This run uses the ASAP7 PDK with modified .lib files. The gates' delay, capacitance and power values were changed, so the results differ from those of the original ASAP7. The other PDK files (.lef, .gds, wire RC) are unchanged.

**src/rtl/long_bus_arbiter_if.sv**
```systemverilog
// long_bus_arbiter_if: request/data inputs and grant/bus outputs of the shared-bus arbiter
interface long_bus_arbiter_if #(
   parameter int NREQ = 4,
   parameter int DW   = 8
);
   logic [NREQ-1:0]    Req;
   logic [NREQ*DW-1:0] WData;
   logic [NREQ-1:0]    Gnt;
   logic               BusEn;
   logic [DW-1:0]      BusData;
   logic [2:0]         Owner;
   logic               Timeout;
   modport master (output Req, WData, input Gnt, BusEn, BusData, Owner, Timeout);
   modport slave  (input Req, WData, output Gnt, BusEn, BusData, Owner, Timeout);
endinterface

```
**src/rtl/long_bus_arbiter.sv**
```systemverilog
// long_bus_arbiter: round-robin owner sequencer for a shared bus with zeroed turnaround gaps
module long_bus_arbiter #(
   parameter int NREQ     = 4,
   parameter int DW       = 8,
   parameter int TURN     = 1,
   parameter int MAX_HOLD = 16
) (
   input logic               Clock,
   input logic               nReset,
   long_bus_arbiter_if.slave bus
);
   typedef enum logic [1:0] {S_IDLE, S_GRANT, S_TURN} state_t;
   state_t            state_q;
   logic [NREQ-1:0]   gnt_q;
   logic [2:0]        owner_q, ptr_q, turn_q, sel_d, ptr_d;
   logic [7:0]        hold_q;
   logic              timeout_q, found_d, own_req;
   logic [2*NREQ-1:0] dbl_d;
   logic [DW-1:0]     data_d;
   assign dbl_d   = {bus.Req, bus.Req} >> ptr_q;
   assign own_req = |(bus.Req & gnt_q);
   assign ptr_d   = (owner_q == 3'(NREQ-1)) ? 3'd0 : owner_q + 3'd1;
   // first requester at or after the pointer, searching cyclically
   always_comb begin
      sel_d   = '0;
      found_d = 1'b0;
      for (int k = 0; k < NREQ; k++) begin
         if (!found_d && dbl_d[k]) begin
            found_d = 1'b1;
            sel_d   = 3'((4'(ptr_q) + 4'(k)) % 4'(NREQ));
         end
      end
   end
   // owner's slice onto the bus; all zeros whenever no grant is held
   always_comb begin
      data_d = '0;
      for (int i = 0; i < NREQ; i++)
         data_d |= gnt_q[i] ? bus.WData[i*DW +: DW] : '0;
   end
   // grant / hold / turnaround sequencing with registered outputs
   always_ff @(posedge Clock) begin
      if (!nReset) begin
         state_q   <= S_IDLE;
         gnt_q     <= '0;
         owner_q   <= '0;
         ptr_q     <= '0;
         hold_q    <= '0;
         turn_q    <= '0;
         timeout_q <= 1'b0;
      end else begin
         timeout_q <= 1'b0;
         case (state_q)
            S_IDLE:
               if (found_d) begin
                  gnt_q   <= {{(NREQ-1){1'b0}}, 1'b1} << sel_d;
                  owner_q <= sel_d;
                  hold_q  <= 8'd1;
                  state_q <= S_GRANT;
               end
            S_GRANT:
               if (!own_req || hold_q == 8'(MAX_HOLD)) begin
                  gnt_q     <= '0;
                  ptr_q     <= ptr_d;
                  turn_q    <= '0;
                  timeout_q <= own_req;
                  state_q   <= S_TURN;
               end else
                  hold_q <= hold_q + 8'd1;
            default:
               if (turn_q == 3'(TURN-1))
                  state_q <= S_IDLE;
               else
                  turn_q <= turn_q + 3'd1;
         endcase
      end
   end
   assign bus.Gnt     = gnt_q;
   assign bus.BusEn   = |gnt_q;
   assign bus.BusData = data_d;
   assign bus.Owner   = owner_q;
   assign bus.Timeout = timeout_q;
endmodule
```
**src/flat_wrapper.sv**
```systemverilog
// flat-port wrapper written by rule: the top's interface ports become plain ports
module long_bus_arbiter_flat 
#(
   parameter int NREQ     = 4,
   parameter int DW       = 8,
   parameter int TURN     = 1,
   parameter int MAX_HOLD = 16
)
  (Clock, nReset, bus_Req, bus_WData, bus_Gnt, bus_BusEn, bus_BusData, bus_Owner, bus_Timeout);
  long_bus_arbiter_if #(.NREQ(NREQ), .DW(DW)) bus_i ();
  input logic Clock;
  input logic nReset;
  input wire logic [$bits(bus_i.Req)-1:0] bus_Req;
  input wire logic [$bits(bus_i.WData)-1:0] bus_WData;
  output wire logic [$bits(bus_i.Gnt)-1:0] bus_Gnt;
  output wire logic [$bits(bus_i.BusEn)-1:0] bus_BusEn;
  output wire logic [$bits(bus_i.BusData)-1:0] bus_BusData;
  output wire logic [$bits(bus_i.Owner)-1:0] bus_Owner;
  output wire logic [$bits(bus_i.Timeout)-1:0] bus_Timeout;
  assign bus_i.Req = bus_Req;
  assign bus_i.WData = bus_WData;
  assign bus_Gnt = bus_i.Gnt;
  assign bus_BusEn = bus_i.BusEn;
  assign bus_BusData = bus_i.BusData;
  assign bus_Owner = bus_i.Owner;
  assign bus_Timeout = bus_i.Timeout;
  long_bus_arbiter #(.NREQ(NREQ), .DW(DW), .TURN(TURN), .MAX_HOLD(MAX_HOLD)) u_core (.Clock(Clock), .nReset(nReset), .bus(bus_i));
endmodule
```
**config.mk**
```make
export PLATFORM = asap7
export DESIGN_NAME = long_bus_arbiter_flat
export DESIGN_NICKNAME = d
export VERILOG_FILES = /design/src/rtl/long_bus_arbiter_if.sv /design/src/rtl/long_bus_arbiter.sv /design/src/flat_wrapper.sv
export SDC_FILE = /design/constraint.sdc
export NUM_CORES = 1
export LEC_CHECK = 0
export BC_NLDM_LIB_FILES = /design/modified/asap7sc7p5t_AO_RVT_FF_nldm_211120.lib /design/modified/asap7sc7p5t_INVBUF_RVT_FF_nldm_220122.lib /design/modified/asap7sc7p5t_OA_RVT_FF_nldm_211120.lib /design/modified/asap7sc7p5t_SIMPLE_RVT_FF_nldm_211120.lib /design/modified/asap7sc7p5t_SEQ_RVT_FF_nldm_220123.lib
export CAP_MARGIN = 20
export CORE_ASPECT_RATIO = 1.2
export CORE_MARGIN = 2.5
export CORE_UTILIZATION = 43
export CORNER = BC
export DETAILED_ROUTE_END_ITERATION = 10
export DONT_BUFFER_PORTS = 1
export PLACE_DENSITY = 0.63
export SLEW_MARGIN = 20
export SYNTH_ARGS = -nofsm -noshare
export SYNTH_HDL_FRONTEND = slang
export SYNTH_SLANG_ARGS = --single-unit
```
**constraint.sdc**
```tcl
# times in ps, capacitances in fF
create_clock -name Clock -period 350 [get_ports Clock]
set_input_delay 17.5 -clock Clock [delete_from_list [all_inputs] [get_ports Clock]]
set_output_delay 17.5 -clock Clock [all_outputs]
set_load 5 [all_outputs]
```
**asap7_excerpts/config.mk**
```make
# Some lines of asap7/config.mk
# The design's config.mk overrides what is set with ?=.
export DONT_USE_CELLS          = *x1p*_ASAP7* *xp*_ASAP7*
export DONT_USE_CELLS          += SDF* ICG*
export IO_PLACER_H             ?= M4
export IO_PLACER_V             ?= M5
export PLACE_DENSITY ?= 0.60
export MIN_ROUTING_LAYER       ?= M2
export MIN_CLK_ROUTING_LAYER   ?= M4
export MAX_ROUTING_LAYER       ?= M7
```
**asap7_excerpts/tech.lef**
```lef
# Some lines of asap7/lef/asap7_tech_1x_201209.lef
LAYER M1
  TYPE ROUTING ;
  DIRECTION VERTICAL ;
  PITCH 0.036 ;
  WIDTH 0.018 ;
END M1
LAYER M2
  TYPE ROUTING ;
  DIRECTION HORIZONTAL ;
  WIDTH 0.018 ;
  PITCH 0.045 0.036 ;
END M2
LAYER M3
  TYPE ROUTING ;
  DIRECTION VERTICAL ;
  PITCH 0.036 ;
  WIDTH 0.018 ;
END M3
LAYER M4
  TYPE ROUTING ;
  DIRECTION HORIZONTAL ;
  PITCH 0.048 ;
  WIDTH 0.024 ;
END M4
LAYER M5
  TYPE ROUTING ;
  DIRECTION VERTICAL ;
  PITCH 0.048 ;
  WIDTH 0.024 ;
END M5
LAYER M6
  TYPE ROUTING ;
  DIRECTION HORIZONTAL ;
  PITCH 0.064 ;
  WIDTH 0.032 ;
END M6
LAYER M7
  TYPE ROUTING ;
  DIRECTION VERTICAL ;
  PITCH 0.064 ;
  WIDTH 0.032 ;
  TYPE ROUTING ;
  DIRECTION VERTICAL ;
END M7
# Some lines of asap7/lef/asap7sc7p5t_28_R_1x_220121a.lef
SITE asap7sc7p5t
  CLASS CORE ;
  SIZE 0.054 BY 0.270 ;
END asap7sc7p5t
```
**asap7_excerpts/setRC.tcl**
```tcl
# Some lines of asap7/setRC.tcl
# Resistance in kohm and capacitance in fF, per um of wire. Final timing uses extracted values instead.
set_layer_rc -layer M2 -resistance 4.62311E-02 -capacitance 1.84542E-01
set_layer_rc -layer M3 -resistance 3.63251E-02 -capacitance 1.53955E-01
set_layer_rc -layer M4 -resistance 2.03083E-02 -capacitance 1.89434E-01
set_layer_rc -layer M5 -resistance 1.93005E-02 -capacitance 1.71593E-01
set_layer_rc -layer M6 -resistance 1.18619E-02 -capacitance 1.76146E-01
set_layer_rc -layer M7 -resistance 1.25311E-02 -capacitance 1.47030E-01
set_wire_rc -signal -resistance 3.23151E-02 -capacitance 1.73323E-01
set_wire_rc -clock -resistance 5.13971E-02 -capacitance 1.44549E-01
```
**asap7_excerpts/modified/cells.lib**
```liberty
/* modified .lib (not the original values) */
/* An excerpt, not the whole library; the values are the modified ones that the flow read. It holds,
   for a selection of cell families, the type with the most total area after synthesis of the first
   run. Some cells of the worst setup path after synthesis of the first run are included. Some of
   that path's arcs have their delay table, with only the index points near the path's slews and
   loads. Of an arc's conditions, only those that set its delay on the path are kept. Further tables
   are examples, with their first few index points only. Units and nominal conditions, the same in
   each file, are given once. Other cells, attributes and tables are omitted. */
/* /design/modified/asap7sc7p5t_AO_RVT_FF_nldm_211120.lib (modified) */
library (asap7sc7p5t_AO_RVT_FF_nldm_211120) {
  delay_model : table_lookup;
  capacitive_load_unit (1,ff);
  leakage_power_unit : "1pW";
  time_unit : "1ps";
  voltage_unit : "1V";
  input_threshold_pct_fall : 50;
  input_threshold_pct_rise : 50;
  nom_voltage : 0.77;
  output_threshold_pct_fall : 50;
  output_threshold_pct_rise : 50;
  slew_lower_threshold_pct_fall : 10;
  slew_lower_threshold_pct_rise : 10;
  slew_upper_threshold_pct_fall : 90;
  slew_upper_threshold_pct_rise : 90;
  lu_table_template (delay_template_7x7_x1) {
    variable_1 : input_net_transition;
    variable_2 : total_output_net_capacitance;
  }
  power_lut_template (power_template_7x7_x1) {
    variable_1 : input_transition_time;
    variable_2 : total_output_net_capacitance;
  }
  cell (AO211x2_ASAP7_75t_R) {
    area : 0.23328;
    pin (Y) {
      direction : output;
      function : "(A1 * A2) + (B) + (C)";
      timing () {
        related_pin : "B";
        timing_sense : positive_unate;
        timing_type : combinational;
        when : "(A1 * !A2 * !C)";
        cell_rise (delay_template_7x7_x1) {
          index_1 ("20, 40, 80");
          index_2 ("5.76, 11.52");
          values ( \
            "31.9123, 40.7135", \
            "37.6324, 46.5051", \
            "45.7659, 54.683" \
          );
        }
      }
    }
    pin (A1) {
      direction : input;
      capacitance : 1.12892;
      rise_capacitance : 1.11132;
      fall_capacitance : 1.12892;
    }
    pin (A2) {
      direction : input;
      capacitance : 1.06975;
      rise_capacitance : 1.05959;
      fall_capacitance : 1.06975;
    }
    pin (B) {
      direction : input;
      capacitance : 1.02128;
      rise_capacitance : 1.00397;
      fall_capacitance : 1.02128;
    }
    pin (C) {
      direction : input;
      capacitance : 1.06679;
      rise_capacitance : 1.06679;
      fall_capacitance : 1.06452;
    }
  }
  cell (AO221x1_ASAP7_75t_R) {
    area : 0.1458;
    leakage_power () {
      value : 53.5675;
    }
    pin (Y) {
      direction : output;
      function : "(A1 * A2) + (B1 * B2) + (C)";
      internal_power () {
        related_pin : "C";
        when : "(!A1 * !A2 * !B1 * !B2)";
        rise_power (power_template_7x7_x1) {
          index_1 ("5, 10, 20");
          index_2 ("0.72, 1.44, 2.88");
          values ( \
            "0.173422, 0.180369, 0.188087", \
            "0.168335, 0.174957, 0.18103", \
            "0.163037, 0.165994, 0.172327" \
          );
        }
      }
    }
    pin (A1) {
      direction : input;
      capacitance : 0.59257;
      rise_capacitance : 0.584074;
      fall_capacitance : 0.59257;
    }
    pin (A2) {
      direction : input;
      capacitance : 0.55394;
      rise_capacitance : 0.550726;
      fall_capacitance : 0.55394;
    }
    pin (B1) {
      direction : input;
      capacitance : 0.644592;
      rise_capacitance : 0.644576;
      fall_capacitance : 0.644592;
    }
    pin (B2) {
      direction : input;
      capacitance : 0.607472;
      rise_capacitance : 0.607472;
      fall_capacitance : 0.601737;
    }
    pin (C) {
      direction : input;
      capacitance : 0.603886;
      rise_capacitance : 0.595157;
      fall_capacitance : 0.603886;
    }
  }
}
/* /design/modified/asap7sc7p5t_INVBUF_RVT_FF_nldm_220122.lib (modified) */
library (asap7sc7p5t_INVBUF_RVT_FF_nldm_211120) {
  lu_table_template (delay_template_7x7_x1) {
    variable_1 : input_net_transition;
    variable_2 : total_output_net_capacitance;
  }
  cell (BUFx2_ASAP7_75t_R) {
    area : 0.0729;
    leakage_power () {
      value : 73.9318;
    }
    pin (Y) {
      direction : output;
      function : "A";
      timing () {
        related_pin : "A";
        timing_sense : positive_unate;
        timing_type : combinational;
        cell_rise (delay_template_7x7_x1) {
          index_1 ("5, 10, 20");
          index_2 ("1.44, 2.88");
          values ( \
            "20.4045, 24.0818", \
            "22.8563, 26.5242", \
            "27.2012, 30.8463" \
          );
        }
      }
    }
    pin (A) {
      direction : input;
      capacitance : 0.600124;
      rise_capacitance : 0.600124;
      fall_capacitance : 0.599774;
    }
  }
  cell (INVx1_ASAP7_75t_R) {
    area : 0.04374;
    leakage_power () {
      value : 20.5482;
    }
    pin (Y) {
      direction : output;
      function : "!A";
      timing () {
        related_pin : "A";
        timing_sense : negative_unate;
        timing_type : combinational;
        cell_rise (delay_template_7x7_x1) {
          index_1 ("5, 10, 20");
          index_2 ("0.72, 1.44");
          values ( \
            "10.2446, 14.14", \
            "13.16, 17.4571", \
            "17.2858, 22.9937" \
          );
        }
      }
    }
    pin (A) {
      direction : input;
      capacitance : 0.772599;
      rise_capacitance : 0.772556;
      fall_capacitance : 0.772599;
    }
  }
}
/* /design/modified/asap7sc7p5t_OA_RVT_FF_nldm_211120.lib (modified) */
library (asap7sc7p5t_OA_RVT_FF_nldm_211120) {
  lu_table_template (delay_template_7x7_x1) {
    variable_1 : input_net_transition;
    variable_2 : total_output_net_capacitance;
  }
  power_lut_template (power_template_7x7_x1) {
    variable_1 : input_transition_time;
    variable_2 : total_output_net_capacitance;
  }
  cell (OA21x2_ASAP7_75t_R) {
    area : 0.10206;
    leakage_power () {
      value : 84.059;
    }
    pin (Y) {
      direction : output;
      function : "(A1 * B) + (A2 * B)";
      internal_power () {
        related_pin : "B";
        when : "(!A1 * A2)";
        rise_power (power_template_7x7_x1) {
          index_1 ("5, 10, 20");
          index_2 ("1.44, 2.88");
          values ( \
            "0.298485, 0.312298", \
            "0.290374, 0.303271", \
            "0.283836, 0.293065" \
          );
        }
      }
    }
    pin (A1) {
      direction : input;
      capacitance : 0.742028;
      rise_capacitance : 0.732144;
      fall_capacitance : 0.742028;
    }
    pin (A2) {
      direction : input;
      capacitance : 0.778188;
      rise_capacitance : 0.778188;
      fall_capacitance : 0.778105;
    }
    pin (B) {
      direction : input;
      capacitance : 0.763585;
      rise_capacitance : 0.763585;
      fall_capacitance : 0.755102;
    }
  }
  cell (OA222x2_ASAP7_75t_R) {
    area : 0.17496;
    pin (Y) {
      direction : output;
      function : "(A1 * B1 * C1) + (A1 * B1 * C2) + (A1 * B2 * C1) + (A1 * B2 * C2) + (A2 * B1 * C1) + (A2 * B1 * C2) + (A2 * B2 * C1) + (A2 * B2 * C2)";
      timing () {
        related_pin : "B2";
        timing_sense : positive_unate;
        timing_type : combinational;
        when : "(!A1 * A2 * !B1 * !C1 * C2)";
        cell_rise (delay_template_7x7_x1) {
          index_1 ("10, 20");
          index_2 ("1.44, 2.88");
          values ( \
            "42.1335, 46.9853", \
            "45.4465, 50.3156" \
          );
        }
      }
    }
    pin (A1) {
      direction : input;
      capacitance : 0.783418;
      rise_capacitance : 0.783184;
      fall_capacitance : 0.783418;
    }
    pin (A2) {
      direction : input;
      capacitance : 0.731233;
      rise_capacitance : 0.72178;
      fall_capacitance : 0.731233;
    }
    pin (B1) {
      direction : input;
      capacitance : 0.729754;
      rise_capacitance : 0.729754;
      fall_capacitance : 0.721518;
    }
    pin (B2) {
      direction : input;
      capacitance : 0.675096;
      rise_capacitance : 0.673472;
      fall_capacitance : 0.675096;
    }
    pin (C1) {
      direction : input;
      capacitance : 0.733966;
      rise_capacitance : 0.733966;
      fall_capacitance : 0.725358;
    }
    pin (C2) {
      direction : input;
      capacitance : 0.693899;
      rise_capacitance : 0.692674;
      fall_capacitance : 0.693899;
    }
  }
}
/* /design/modified/asap7sc7p5t_SIMPLE_RVT_FF_nldm_211120.lib (modified) */
library (asap7sc7p5t_SIMPLE_RVT_FF_nldm_250407) {
  lu_table_template (delay_template_7x7) {
    variable_1 : input_net_transition;
    variable_2 : total_output_net_capacitance;
  }
  cell (AND3x1_ASAP7_75t_R) {
    area : 0.08748;
    cell_leakage_power : 52.8755;
    leakage_power () {
      value : 52.8755;
    }
    pin (Y) {
      direction : output;
      function : "(A * B * C)";
    }
    pin (A) {
      direction : input;
      capacitance : 0.862385;
      rise_capacitance : 0.861197;
      fall_capacitance : 0.862385;
    }
    pin (B) {
      direction : input;
      capacitance : 0.80843;
      rise_capacitance : 0.80843;
      fall_capacitance : 0.793684;
    }
    pin (C) {
      direction : input;
      capacitance : 0.85195;
      rise_capacitance : 0.85195;
      fall_capacitance : 0.836191;
    }
  }
  cell (AND4x1_ASAP7_75t_R) {
    area : 0.10206;
    pin (Y) {
      direction : output;
      function : "(A * B * C * D)";
      timing () {
        related_pin : "A";
        timing_sense : positive_unate;
        timing_type : combinational;
        cell_rise (delay_template_7x7) {
          index_1 ("40, 80, 160");
          index_2 ("0.72, 1.44, 2.88");
          values ( \
            "53.4001, 59.2795, 69.2419", \
            "64.558, 70.3454, 80.1077", \
            "80.5584, 86.6392, 96.5604" \
          );
        }
      }
    }
    pin (A) {
      direction : input;
      capacitance : 0.868019;
      rise_capacitance : 0.866432;
      fall_capacitance : 0.868019;
    }
    pin (B) {
      direction : input;
      capacitance : 0.810294;
      rise_capacitance : 0.810294;
      fall_capacitance : 0.796377;
    }
    pin (C) {
      direction : input;
      capacitance : 0.807987;
      rise_capacitance : 0.807987;
      fall_capacitance : 0.792834;
    }
    pin (D) {
      direction : input;
      capacitance : 0.831674;
      rise_capacitance : 0.831674;
      fall_capacitance : 0.815559;
    }
  }
  cell (NAND2x1_ASAP7_75t_R) {
    area : 0.08748;
    cell_leakage_power : 69.3717;
    leakage_power () {
      value : 69.3717;
    }
    pin (Y) {
      direction : output;
      function : "(!A) + (!B)";
      timing () {
        related_pin : "A";
        timing_sense : negative_unate;
        timing_type : combinational;
        cell_rise (delay_template_7x7) {
          index_1 ("5, 10");
          index_2 ("0.72, 1.44");
          values ( \
            "15.7425, 19.8071", \
            "19.0698, 23.1586" \
          );
        }
      }
    }
    pin (A) {
      direction : input;
      capacitance : 1.40267;
      rise_capacitance : 1.40267;
      fall_capacitance : 1.3589;
    }
    pin (B) {
      direction : input;
      capacitance : 1.40471;
      rise_capacitance : 1.40262;
      fall_capacitance : 1.40471;
    }
  }
  cell (NOR2x1_ASAP7_75t_R) {
    area : 0.08748;
    cell_leakage_power : 27.065;
    leakage_power () {
      value : 27.065;
    }
    pin (Y) {
      direction : output;
      function : "(!A * !B)";
      timing () {
        related_pin : "A";
        timing_sense : negative_unate;
        timing_type : combinational;
        cell_rise (delay_template_7x7) {
          index_1 ("5, 10");
          index_2 ("0.72, 1.44, 2.88");
          values ( \
            "10.0907, 12.9001, 18.395", \
            "11.9032, 14.8023, 20.3247" \
          );
        }
      }
    }
    pin (A) {
      direction : input;
      capacitance : 0.980496;
      rise_capacitance : 0.947475;
      fall_capacitance : 0.980496;
    }
    pin (B) {
      direction : input;
      capacitance : 0.993771;
      rise_capacitance : 0.993771;
      fall_capacitance : 0.992007;
    }
  }
  cell (OR3x1_ASAP7_75t_R) {
    area : 0.08748;
    cell_leakage_power : 69.8944;
    leakage_power () {
      value : 69.8944;
    }
    pin (Y) {
      direction : output;
      function : "(A) + (B) + (C)";
      timing () {
        related_pin : "A";
        timing_sense : positive_unate;
        timing_type : combinational;
        cell_rise (delay_template_7x7) {
          index_1 ("5, 10, 20");
          index_2 ("0.72, 1.44, 2.88");
          values ( \
            "18.4732, 22.3223, 29.5367", \
            "21.0756, 24.9295, 32.1578", \
            "24.6302, 28.5396, 35.8669" \
          );
        }
      }
    }
    pin (A) {
      direction : input;
      capacitance : 0.745212;
      rise_capacitance : 0.745212;
      fall_capacitance : 0.743812;
    }
    pin (B) {
      direction : input;
      capacitance : 0.699033;
      rise_capacitance : 0.685664;
      fall_capacitance : 0.699033;
    }
    pin (C) {
      direction : input;
      capacitance : 0.736746;
      rise_capacitance : 0.721806;
      fall_capacitance : 0.736746;
    }
  }
  cell (TIELOx1_ASAP7_75t_R) {
    area : 0.04374;
    cell_leakage_power : 0.842978;
    leakage_power () {
      value : 0.842978;
    }
    pin (L) {
      direction : output;
      function : "0";
    }
  }
  cell (XOR2x2_ASAP7_75t_R) {
    area : 0.16038;
    cell_leakage_power : 146.68;
    leakage_power () {
      value : 146.68;
    }
    pin (Y) {
      direction : output;
      function : "(A * !B) + (!A * B)";
      timing () {
        related_pin : "A";
        timing_sense : non_unate;
        timing_type : combinational;
        cell_rise (delay_template_7x7) {
          index_1 ("5, 10");
          index_2 ("1.44, 2.88");
          values ( \
            "26.5221, 29.4904", \
            "28.2068, 31.1799" \
          );
        }
      }
    }
    pin (A) {
      direction : input;
      capacitance : 1.31449;
      rise_capacitance : 1.21271;
      fall_capacitance : 1.31449;
    }
    pin (B) {
      direction : input;
      capacitance : 1.4279;
      rise_capacitance : 1.4279;
      fall_capacitance : 1.41926;
    }
  }
}
/* /design/modified/asap7sc7p5t_SEQ_RVT_FF_nldm_220123.lib (modified) */
library (asap7sc7p5t_SEQ_RVT_FF_nldm_220123) {
  lu_table_template (delay_template_7x7) {
    variable_1 : input_net_transition;
    variable_2 : total_output_net_capacitance;
  }
  power_lut_template (passive_power_template_7x1) {
    variable_1 : input_transition_time;
  }
  cell (DFFHQNx1_ASAP7_75t_R) {
    area : 0.2916;
    leakage_power () {
      value : 87.4048;
    }
    pin (QN) {
      direction : output;
      function : "IQN";
      timing () {
        related_pin : "CLK";
        timing_sense : non_unate;
        timing_type : rising_edge;
        cell_rise (delay_template_7x7) {
          index_1 ("5, 10, 20");
          index_2 ("2.88, 5.76");
          values ( \
            "87.6178, 106.398", \
            "90.7887, 109.611", \
            "96.1416, 114.925" \
          );
        }
      }
    }
    pin (CLK) {
      direction : input;
      capacitance : 0.469809;
      rise_capacitance : 0.465704;
      fall_capacitance : 0.469809;
      internal_power () {
        when : "(!D * !QN)";
        fall_power (passive_power_template_7x1) {
          index_1 ("5, 10");
          values ( \
            "0.956219, 0.9485" \
          );
        }
      }
    }
    pin (D) {
      direction : input;
      capacitance : 0.559215;
      rise_capacitance : 0.559215;
      fall_capacitance : 0.55733;
    }
    ff (IQN,IQNN) {
      clocked_on : "CLK";
      next_state : "!D";
    }
  }
}
```
Results with the modified .lib:
## The excerpt's cells in the synthesized netlist of the first run

Instances and area:

| cell | number | area of all instances (um2) |
|---|---|---|
| DFFHQNx1 | 22 | 6.415 |
| AO221x1 | 11 | 1.604 |
| OA21x2 | 14 | 1.429 |
| INVx1 | 25 | 1.094 |
| AND3x1 | 12 | 1.050 |
| NAND2x1 | 9 | 0.787 |
| BUFx2 | 9 | 0.656 |
| AND4x1 | 5 | 0.510 |
| NOR2x1 | 5 | 0.437 |
| OR3x1 | 5 | 0.437 |
| XOR2x2 | 2 | 0.321 |
| AO211x2 | 1 | 0.233 |
| OA222x2 | 1 | 0.175 |
| TIELOx1 | 1 | 0.044 |
| types not in the excerpt (18) | 60 | 6.955 |
| all cells | 182 | 22.147 |

## Slew, load and delay along the worst setup path after synthesis of the first run

OpenSTA, ideal clock, no wires.

| launch | value |
|---|---|
| path kind | register to register |
| launch clock arrival | 0.0 ps |

Arc by arc:

| cell | arc | edges | input slew (ps) | load capacitance (fF) | arc delay (ps) |
|---|---|---|---|---|---|
| DFFHQNx1 | CLK -> QN | rise -> rise | 0.0 | 4.71 | 96.3 |
| AND4x1 | A -> Y | rise -> rise | 74.4 | 0.83 | 63.9 |
| AND4x2 | D -> Y | rise -> rise | 24.4 | 3.12 | 64.4 |
| AO211x2 | B -> Y | rise -> rise | 36.5 | 8.62 | 41.0 |
| AND3x4 | C -> Y | rise -> rise | 33.9 | 1.41 | 46.1 |
| OA222x2 | B2 -> Y | rise -> rise | 19.5 | 0.56 | 42.3 |

| at the end point | value |
|---|---|
| arrival | 354.1 ps |
| required time | 320.6 ps |
| slack | -33.5 ps |

Results with the modified .lib:
==> results.py, run 1 <==
metrics = {
    "floorplan": {
        "pin_count": 55,
        "die_x_um": 11.55,
        "die_area_um2": 148.6,
        "fp-row-count": 28,
        "die_y_um": 12.86,
        "initial_core_util_pct": 45.21,
        "core_area_um2": 48.99,
    },
    "global_routing": {
        "gr-total-overflow": 0,
        "grt_usage_pct": 4.919,
        "grt_first_pass_wirelength_um": 949,
        "grt_pass1_vias": 1823,
        "grt_max_degree": 18,
    },
    "clock_tree": {
        "cts_tree": "built",
        "clk_pin_slew_ps": 45,
        "clkSinkCount": 22,
        "clockRootBuffer": "BUFx2",
        "worstSkewPairLatency_ps": 60,
        "cts-buffers-inserted": 3,
        "clock_path_buffers": 2,
        "cts_resized": 0,
        "htree_levels": 1,
    },
    "drt": {
        "via_per_inst": 6.952,
        "dr.first_iter.drc_count": 30,
        "totalWireLength_um": 624,
        "dr.pass1.iters": 4,
        "drcViolationCount": 0,
        "antenna_left": 0,
        "via_count": 1891,
        "wl_per_cell_um": 2.294,
    },
    "finish": {
        "final_common_cell": "INVx1",
        "drive_above_1_share_pct": 42.13,
        "n_fill_cell": 281,
        "final_nets": 255,
        "diodes": 0,
        "postLayoutCellArea_um2": 26.73,
        "final_cell_mix": "INVx1 (25), BUFx3 (21), DFFHQNx1 (21)",
        "area_growth_pct": 20.67,
    },
    "power": {
        "p_comb_share_pct": 41.7,
        "clock_power_share_pct": 12.9,
        "seqPwrFrac_pct": 45.4,
        "power_mw": 0.3221,
        "internal_power_mw": 0.2059,
        "swShare_pct": 36.05,
        "total_leakage_power_nw": 13.36,
        "vdd_drop_max_uv": 1994,
        "power_switching_mw": 0.1161,
        "power_density_mw_per_mm2": 12050,
    },
    "yosys": {
        "syn-num-nets": 220,
        "synth.avg_cell_area_um2": 0.1217,
        "netlist_instances": 182,
        "yosysSeqAreaShare_pct": 28.97,
        "ys_types": 32,
        "synth_warnings": 1,
        "ys_ff_latch": 22,
        "syn_area_um2": 22.15,
    },
    "timing": {
        "setup_viol": 5,
        "min_period_ps": 366.8,
        "drv_slew": 0,
        "skew_ps": 4.826,
        "final_hold_viol_count": 0,
        "worst_slack_ps": -16.76,
        "fmax_ghz": 2.727,
        "fin_crit_sh_pct": 104.8,
        "worst_pin_slew_ps": 102.8,
        "rsz0062_at_grt": "yes",
        "fin_setup_tns_ps": -41.89,
        "relSlewSlack_pct": 67.89,
        "hold_slack_ps": 4.040,
    },
    "run_status": {
        "outcome": "finished, violations left",
        "failed_checks": "negative setup slack",
    },
    "place": {
        "dp_hpwl_um": 483,
        "placed_area_um2": 24.95,
        "place_congestion": 0.5244,
        "port_buffers": 0,
    },
    "setup_path": {
        "crit_path_end_kind": "flip-flop",
        "critical_path_arrival_ps": 408,
        "critPathMaxFanout": 6,
        "cp.required_ps": 391,
        "worstSetupPathType": "reg2reg",
        "cp-start-kind": "flip-flop",
    },
    "job": {
        "cap_violations": 0,
    },
    "min_path": {
        "holdCritPathClass": "in2reg",
    },
}
## routing by layer
layer	wire length, µm	GRT usage (%)	vias up
M1	-	-	738
M7	0	0	-
M5	15	1.176	0
M3	283	9.782	115
M2	235	10.32	1023
M4	88	2.531	15
M6	0	0	0
## power by group through the flow
stage          sequential (mW)  clock (mW)  combinational, mW
3_3_place_gp             0.150           0              0.127
5_1_grt                  0.147      0.0443              0.139
2_1_floorplan            0.151           0              0.114
4_1_cts                  0.146      0.0423              0.135
6_report                 0.146      0.0415              0.134
3_5_place_dp             0.150           0              0.128
## area by class of cell
class,instances,area (µm²),share of cell area [%]
Multi-Input combinational cell,123,13.73,51.39
Sequential cell,22,6.430,24.06
Timing Repair Buffer,40,3.441,12.88
Tap cell,56,1.633,6.110
Inverter,26,1.152,4.310
Clock buffer,3,0.2187,0.8183
Clock inverter,1,0.07290,0.2728
Tie cell,1,0.04374,0.1637
## timing repair
action / 4_1_cts / 5_1_grt
setup buffers: 3 / 0
endpoints found under the hold margin: 22 / 0
hold buffers: 16 / 0
setup endpoints to repair: 5 / 5
pin swaps: 1 / 3
## path summary, 6_finish.rpt
| kind | cells after the start | from | endpoint | slack, ps |
|---|---|---|---|---|
| setup / recovery | 5 | u_core.hold_q[0]$_SDFFE_PN0P_ | u_core.hold_q[5]$_SDFFE_PN0P_ | -17 |
| hold / removal | 4 | bus_Req[3] | u_core.bus.Gnt[1]$_SDFFE_PN0P_ | 4 |
| hold reg to reg | 1 | u_core.bus.Owner[0]$_SDFFE_PN0P_ | u_core.ptr_q[0]$_SDFFE_PN0P_ | 104 |
| setup reg to reg | 5 | u_core.hold_q[0]$_SDFFE_PN0P_ | u_core.hold_q[5]$_SDFFE_PN0P_ | -17 |
## registers in the layout, indices dropped and copies added, names as in the netlist
name	flops
u_core.hold_q	8
u_core.bus.Gnt	4
u_core.turn_q	3
u_core.bus.Owner	2
u_core.ptr_q	2
u_core.state_q	2
u_core.bus.Timeout	1
## worst max-delay path, cell delays in order, from the launching register on
cell      delay, ps
DFFHQNx2        100
AND4x1           53
AND4x2           67
AO211x2          39
AND3x4           46
OA222x2          41
## cell families (layout without fill, tap and decap cells)
family / Yosys count / in the layout / share of synthesized area, %
AO/OA/AOI/OAI: 66 / 66 / 36.47
AND/OR/NAND/NOR: 55 / 55 / 24.09
buffers and inverters: 36 / 70 / 8.822
flip-flops: 22 / 22 / 28.97
XOR/XNOR: 2 / 2 / 1.448
other: 1 / 1 / 0.1975
## metrics by stage
| stage | setup slack, ps | std cells | utilization [%] |
|---|---|---|---|
| after global routing | -20.22 | 272 | 54.55 |
| after global placement | -13.10 | 249 | 50.92 |
| after detailed placement | -15.27 | 249 | 50.92 |
| after floorplan | -25.58 | 182 | - |
| final | -16.76 | 272 | 54.55 |
| after CTS | -14.08 | 272 | 54.55 |
## synth_stat cells, drive strengths merged
cell	count	area, µm²
NAND2	9	0.7873
OA21	14	1.429
AOI21	5	0.5832
AO221	11	1.604
AO32	3	0.3499
BUF	10	0.8019
AOI221	1	0.2041
AOI22	3	0.4374
AO22	8	1.050
OR4	2	0.2187
OA222	1	0.1750
INV	26	1.152
AND4	6	0.6269
AO211	1	0.2333
AO21	8	0.6998
OR3	5	0.4374
OR2	1	0.08748
AND3	13	1.254
AND2	11	0.9623
DFFHQN	22	6.415
OA211	10	1.166
NOR2	5	0.4374
TIELO	1	0.04374
NAND3	1	0.2916
OA22	1	0.1458
XOR2	2	0.3208
AND5	2	0.2333
Power figures use the tool's default switching activity.
==> run 2, diff against run 1 <==
--- a/config.mk
+++ b/config.mk
@@ -7,7 +7,7 @@
 export LEC_CHECK = 0
 export BC_NLDM_LIB_FILES = /design/modified/asap7sc7p5t_AO_RVT_FF_nldm_211120.lib /design/modified/asap7sc7p5t_INVBUF_RVT_FF_nldm_220122.lib /design/modified/asap7sc7p5t_OA_RVT_FF_nldm_211120.lib /design/modified/asap7sc7p5t_SIMPLE_RVT_FF_nldm_211120.lib /design/modified/asap7sc7p5t_SEQ_RVT_FF_nldm_220123.lib
 export CAP_MARGIN = 20
-export CORE_ASPECT_RATIO = 1.2
+export CORE_ASPECT_RATIO = 0.7
 export CORE_MARGIN = 2.5
 export CORE_UTILIZATION = 43
 export CORNER = BC
Results with the modified .lib:
==> run 2 against run 1 <==
  * The run still ends with negative setup slack unresolved
  * Sequential cell count did not move
  * Utilization fell by 0.91 points
  * Sequential power barely moved
  * Fmax rose by 1.3%
  * Non-clock buffer count fell by 6
  * Largest cell class unchanged
==> results.py, run 2 (synthesis results as in run 1) <==
metrics = {
    "run_status": {
        "outcome": "finished, violations left",
        "failed_checks": "negative setup slack",
    },
    "timing": {
        "rsz0062_at_grt": "yes",
        "drv_slew": 0,
        "worst_pin_slew_ps": 135.0,
        "relSlewSlack_pct": 57.80,
        "min_period_ps": 362.1,
        "final_hold_viol_count": 0,
        "skew_ps": 4.156,
        "hold_slack_ps": 4.155,
        "setup_viol": 4,
        "fmax_ghz": 2.762,
        "fin_setup_tns_ps": -32.18,
        "worst_slack_ps": -12.11,
        "fin_crit_sh_pct": 103.5,
    },
    "drt": {
        "antenna_left": 0,
        "drcViolationCount": 0,
        "via_per_inst": 7.571,
        "top_layer_used": "M5",
        "dr_wl_m3_um": 240,
        "via_count": 1908,
        "dr_wl_m4_um": 65,
        "dr.pass1.iters": 3,
        "wl_m2_um": 257,
        "totalWireLength_um": 602,
        "dr.first_iter.drc_count": 68,
        "wl_per_cell_um": 2.389,
    },
    "finish": {
        "final_util_pct": 53.65,
        "layout.cells.non_filler": 252,
        "postLayoutCellArea_um2": 25.95,
        "area_growth_pct": 17.18,
        "largest-register": "u_core.hold_q",
        "final_nets": 249,
        "final_common_cell": "INVx1",
        "drive_above_1_share_pct": 40.48,
        "final_cell_mix": "INVx1 (25), BUFx3 (24), DFFHQNx1 (21)",
        "diodes": 0,
        "n_fill_cell": 280,
        "largest_reg_flops": 8,
    },
    "setup_path": {
        "cp_slowest_stage_delay_ps": 99,
        "critical_path_arrival_ps": 402,
        "cp-start-kind": "flip-flop",
        "timing.rr.start": "u_core.hold_q[0]$_SDFFE_PN0P_",
        "path_delay_family": "simple AND/OR/NAND/NOR gates",
        "reg2reg_depth": 5,
        "critPathMaxFanout": 7,
        "rr_endpoint": "u_core.hold_q[5]$_SDFFE_PN0P_",
        "cp_slowest_cell": "DFFHQNx2",
        "crit_path_end_kind": "flip-flop",
        "r2r_slack_ps": -12,
        "worstSetupPathType": "reg2reg",
        "path_cells": "AND4x1 -> AND4x2 -> AO211x2 -> AND3x4 -> OA222x2",
        "crit_buf_inv": 0,
        "cp.required_ps": 390,
    },
    "global_routing": {
        "grt_first_pass_wirelength_um": 920,
        "gr-total-overflow": 0,
        "grt_max_degree": 20,
        "grt_usage_pct": 4.701,
        "grt_pass1_vias": 1767,
    },
    "min_path": {
        "hp-start": "bus_Req[3]",
        "whs_path_depth": 4,
        "holdPathEnd": "u_core.bus.Gnt[3]$_SDFFE_PN0P_",
        "holdCritPathClass": "in2reg",
    },
    "floorplan": {
        "fp-row-count": 21,
        "initial_core_util_pct": 45.78,
        "pin_count": 55,
        "die_area_um2": 149.4,
        "core_area_um2": 48.38,
        "die_y_um": 11.00,
        "die_x_um": 13.58,
    },
    "clock_tree": {
        "cts-buffers-inserted": 3,
        "clkSinkCount": 22,
        "worstSkewPairLatency_ps": 58,
        "htree_levels": 1,
        "cts_tree": "built",
        "clock_path_buffers": 2,
        "clk_pin_slew_ps": 43,
        "cts_resized": 0,
        "clockRootBuffer": "BUFx2",
    },
    "power": {
        "p_comb_share_pct": 41.1,
        "internal_power_mw": 0.2148,
        "vdd_drop_max_uv": 3827,
        "seqPwrFrac_pct": 44.4,
        "power_density_mw_per_mm2": 12620,
        "swShare_pct": 34.42,
        "clock_power_share_pct": 14.5,
        "total_leakage_power_nw": 13.19,
        "power_switching_mw": 0.1127,
    },
    "place": {
        "port_buffers": 0,
        "placed_area_um2": 24.74,
        "place_congestion": 0.4789,
        "post-place-cells": 238,
        "dp_hpwl_um": 488.9,
    },
    "job": {
        "cap_violations": 0,
    },
}
-- run 2: cell count changes in the layout (fill, tap and decap cells not counted), sizes merged --
cell  change
INV       -1
BUF       -5
-- run 2: cell type report --
class	instances	area (µm²)	share of cell area, %
tap	42	1.225	4.719
timing repair buffer	34	2.974	11.46
inverter	26	1.152	4.438
multi-input combinational	123	13.73	52.92
clock buffer	4	0.3937	1.517
tie	1	0.04374	0.1685
sequential	22	6.430	24.78
-- run 2: worst max path at each step --
stage / cells after the start / from / to
after floorplan: 5 / u_core.hold_q[1]$_SDFFE_PN0P_ / u_core.hold_q[5]$_SDFFE_PN0P_
after global placement: 5 / u_core.hold_q[0]$_SDFFE_PN0P_ / u_core.hold_q[5]$_SDFFE_PN0P_
after detailed placement: 5 / u_core.hold_q[0]$_SDFFE_PN0P_ / u_core.hold_q[5]$_SDFFE_PN0P_
after CTS: 5 / u_core.hold_q[2]$_SDFFE_PN0P_ / u_core.hold_q[5]$_SDFFE_PN0P_
after global routing: 5 / u_core.hold_q[0]$_SDFFE_PN0P_ / u_core.hold_q[5]$_SDFFE_PN0P_
final: 5 / u_core.hold_q[0]$_SDFFE_PN0P_ / u_core.hold_q[5]$_SDFFE_PN0P_
-- run 2: worst min-delay path: cells and delay by family --
family	cells	cell delay, ps
AOI/OAI and AO/OA	3	48
and+or+nand+nor	1	26
-- run 2: per-layer routing --
metal  global-route usage (%)  vias to the layer above
M2                      10.97                     1034
M6                          0                        0
M7                          0                        -
M3                      8.313                      127
M4                      2.092                       22
M5                      1.648                        0
M1                          -                      725
-- run 2: timing repair --
item	CTS	global route
endpoints found under the hold margin	22	0
pin swaps	3	4
setup endpoints to repair	5	7
setup buffers	2	0
hold buffers	8	0
-- run 2: power by group through the flow --
stage / registers [mW] / logic [mW] / clock network, mW
floorplan: 0.151 / 0.114 / 0
global placement: 0.150 / 0.127 / 0
detailed placement: 0.150 / 0.129 / 0
CTS: 0.145 / 0.135 / 0.0472
global route: 0.146 / 0.140 / 0.0503
finish: 0.146 / 0.135 / 0.0474
-- run 2: metrics by stage --
stage	power, mW	setup slack, ps
after global placement	0.2774	-7.513
final	0.3275	-12.11
after detailed placement	0.2788	-9.916
after global routing	0.3368	-17.48
after CTS	0.3279	-11.15
after floorplan	0.2647	-25.58
==> run 3, diff against run 2 <==
--- a/config.mk
+++ b/config.mk
@@ -13,7 +13,7 @@
 export CORNER = BC
 export DETAILED_ROUTE_END_ITERATION = 10
 export DONT_BUFFER_PORTS = 1
-export PLACE_DENSITY = 0.63
+export PLACE_DENSITY = 0.61
 export SLEW_MARGIN = 20
 export SYNTH_ARGS = -nofsm -noshare
 export SYNTH_HDL_FRONTEND = slang
==> constraint.sdc (replaced) <==
# times in ps, capacitances in fF
create_clock -name Clock -period 410 [get_ports Clock]
set_input_delay 20.5 -clock Clock [delete_from_list [all_inputs] [get_ports Clock]]
set_output_delay 20.5 -clock Clock [all_outputs]
set_load 5 [all_outputs]
Results with the modified .lib:
==> run 3 against run 2 <==
  * The run now ends clean
  * Largest cell class unchanged
  * Largest power group unchanged
  * Register-to-register slack better by 34 ps
  * Fmax down 6.7%
  * Sequential share of layout area up 1.4 points
==> results.py, run 3 (synthesis results as in run 1) <==
metrics = {
    "run_status": {
        "outcome": "finished clean",
    },
    "timing": {
        "relSlewSlack_pct": 55.99,
        "fin_setup_tns_ps": 0,
        "min_period_ps": 388.3,
        "skew_ps": 5.165,
        "fmax_ghz": 2.576,
        "rsz0062_at_grt": "no",
        "worst_pin_slew_ps": 140.8,
        "final_hold_viol_count": 0,
        "fin_crit_sh_pct": 94.70,
        "drv_slew": 0,
        "setup_viol": 0,
    },
    "floorplan": {
        "die_area_um2": 149.4,
        "die_x_um": 13.58,
        "core_area_um2": 48.38,
        "pin_count": 55,
        "die_y_um": 11.00,
        "initial_core_util_pct": 45.78,
        "fp-row-count": 21,
    },
    "clock_tree": {
        "clkSinkCount": 22,
        "htree_levels": 1,
        "clock_path_buffers": 2,
        "worstSkewPairLatency_ps": 58,
        "cts-buffers-inserted": 3,
        "clk_pin_slew_ps": 43,
        "clockRootBuffer": "BUFx2",
        "cts_tree": "built",
    },
    "drt": {
        "totalWireLength_um": 570,
        "wl_m2_um": 237,
        "drcViolationCount": 0,
        "dr_wl_m4_um": 61,
        "dr.pass1.iters": 4,
        "via_count": 1792,
        "wl_per_cell_um": 2.405,
        "antenna_left": 0,
        "dr_wl_m3_um": 224,
        "dr.first_iter.drc_count": 89,
        "via_per_inst": 7.561,
    },
    "min_path": {
        "holdCritPathClass": "in2reg",
    },
    "setup_path": {
        "critical_path_arrival_ps": 430,
        "crit_path_end_kind": "flip-flop",
        "path_cells": "AND4x1 -> AND4x2 -> AO211x2 -> AND3x4 -> OA222x2",
        "cp_slowest_stage_delay_ps": 115,
        "cp_slowest_cell": "DFFHQNx1",
        "critPathMaxFanout": 9,
        "worstSetupPathType": "reg2reg",
        "cp.required_ps": 452,
        "cp-start-kind": "flip-flop",
    },
    "global_routing": {
        "grt_max_degree": 20,
        "grt_pass1_vias": 1701,
        "grt_usage_pct": 4.443,
        "gr-total-overflow": 0,
        "grt_first_pass_wirelength_um": 873,
    },
    "finish": {
        "final_cell_mix": "INVx1 (25), DFFHQNx1 (22), OA21x2 (14)",
        "diodes": 0,
        "final_nets": 234,
        "layout.cells.non_filler": 237,
        "largest_reg_flops": 8,
        "largest-register": "u_core.hold_q",
        "n_fill_cell": 247,
        "area_growth_pct": 10.67,
        "drive_above_1_share_pct": 35.38,
        "final_common_cell": "INVx1",
        "final_util_pct": 50.66,
    },
    "place": {
        "place_congestion": 0.5519,
        "post-place-cells": 225,
        "port_buffers": 0,
        "dp_hpwl_um": 453.6,
    },
    "power": {
        "power_density_mw_per_mm2": 11230,
        "vdd_drop_max_uv": 2924,
        "total_leakage_power_nw": 11.32,
    },
    "job": {
        "cap_violations": 0,
    },
}
-- run 3: cell types whose count changed in the layout (fill, tap and decap cells not counted) --
| cell | previous run | this run |
|---|---|---|
| DFFHQNx2 | 1 | 0 |
| DFFHQNx1 | 21 | 22 |
| BUFx3 | 24 | 11 |
| BUFx6f | 2 | 0 |
-- run 3: per-layer routing --
layer / vias up / share of wire [%] / track usage (%)
M1: 695 / - / -
M2: 940 / 42 / 10.42
M3: 125 / 39 / 7.490
M4: 32 / 11 / 1.878
M5: 0 / 8.2 / 2.080
M6: 0 / 0 / 0
M7: - / 0 / 0
-- run 3: report_power, final --
part / internal (mW) / total (mW) / switching (mW) / leakage, nW
Combinational: 0.0459 / 0.109 / 0.0628 / 9.00
Sequential: 0.118 / 0.126 / 0.00797 / 2.08
Clock: 0.0162 / 0.0403 / 0.0242 / 0.240
-- run 3: metrics by stage --
step | cell area, µm² | power [mW] | setup slack [ps] | hold WS [ps]
6_report | 24.51 | 0.2752 | 21.73 | 4.744
3_3_place_gp | 23.53 | 0.2341 | 32.67 | 21.53
2_1_floorplan | 22.15 | 0.2257 | 26.55 | 45.36
3_5_place_dp | 23.53 | 0.2348 | 27.71 | 21.22
5_1_grt | 24.51 | 0.2828 | 15.77 | 6.295
4_1_cts | 24.51 | 0.2763 | 22.50 | 4.393
-- run 3: area by class of cell --
| type | instances | area, µm² | share of cell area (%) |
|---|---|---|---|
| well taps | 42 | 1.225 | 4.997 |
| clock buffers | 4 | 0.3937 | 1.606 |
| inverters | 26 | 1.152 | 4.700 |
| flip-flops and latches | 22 | 6.415 | 26.17 |
| repair buffers | 19 | 1.545 | 6.306 |
| multi-input cells | 123 | 13.73 | 56.04 |
| tie cells | 1 | 0.04374 | 0.1785 |
-- run 3: critical path, delay by kind of cell, from the launching register on --
family          cells  cell delay [ps]
simple gates        3              170
compound gates      2               87
flops               1              115
-- run 3: timing repair --
item | in CTS | in global routing
gates resized for setup | 0 | 0
hold buffers | 8 | 0
endpoints found under the setup margin | 0 | 0
setup buffers | 0 | 0
hold endpoints to repair | 21 | 0
-- run 3: path summary, 6_finish.rpt --
check / slack, ps / end / from / cells after the start
worst min register to register: 106 / u_core.ptr_q[0]$_SDFFE_PN0P_ / u_core.bus.Owner[0]$_SDFFE_PN0P_ / 1
worst max-delay path: 22 / u_core.hold_q[5]$_SDFFE_PN0P_ / u_core.hold_q[2]$_SDFFE_PN0P_ / 5
worst min-delay path: 5 / u_core.bus.Gnt[0]$_SDFFE_PN0P_ / bus_Req[3] / 5
worst max register to register: 22 / u_core.hold_q[5]$_SDFFE_PN0P_ / u_core.hold_q[2]$_SDFFE_PN0P_ / 5
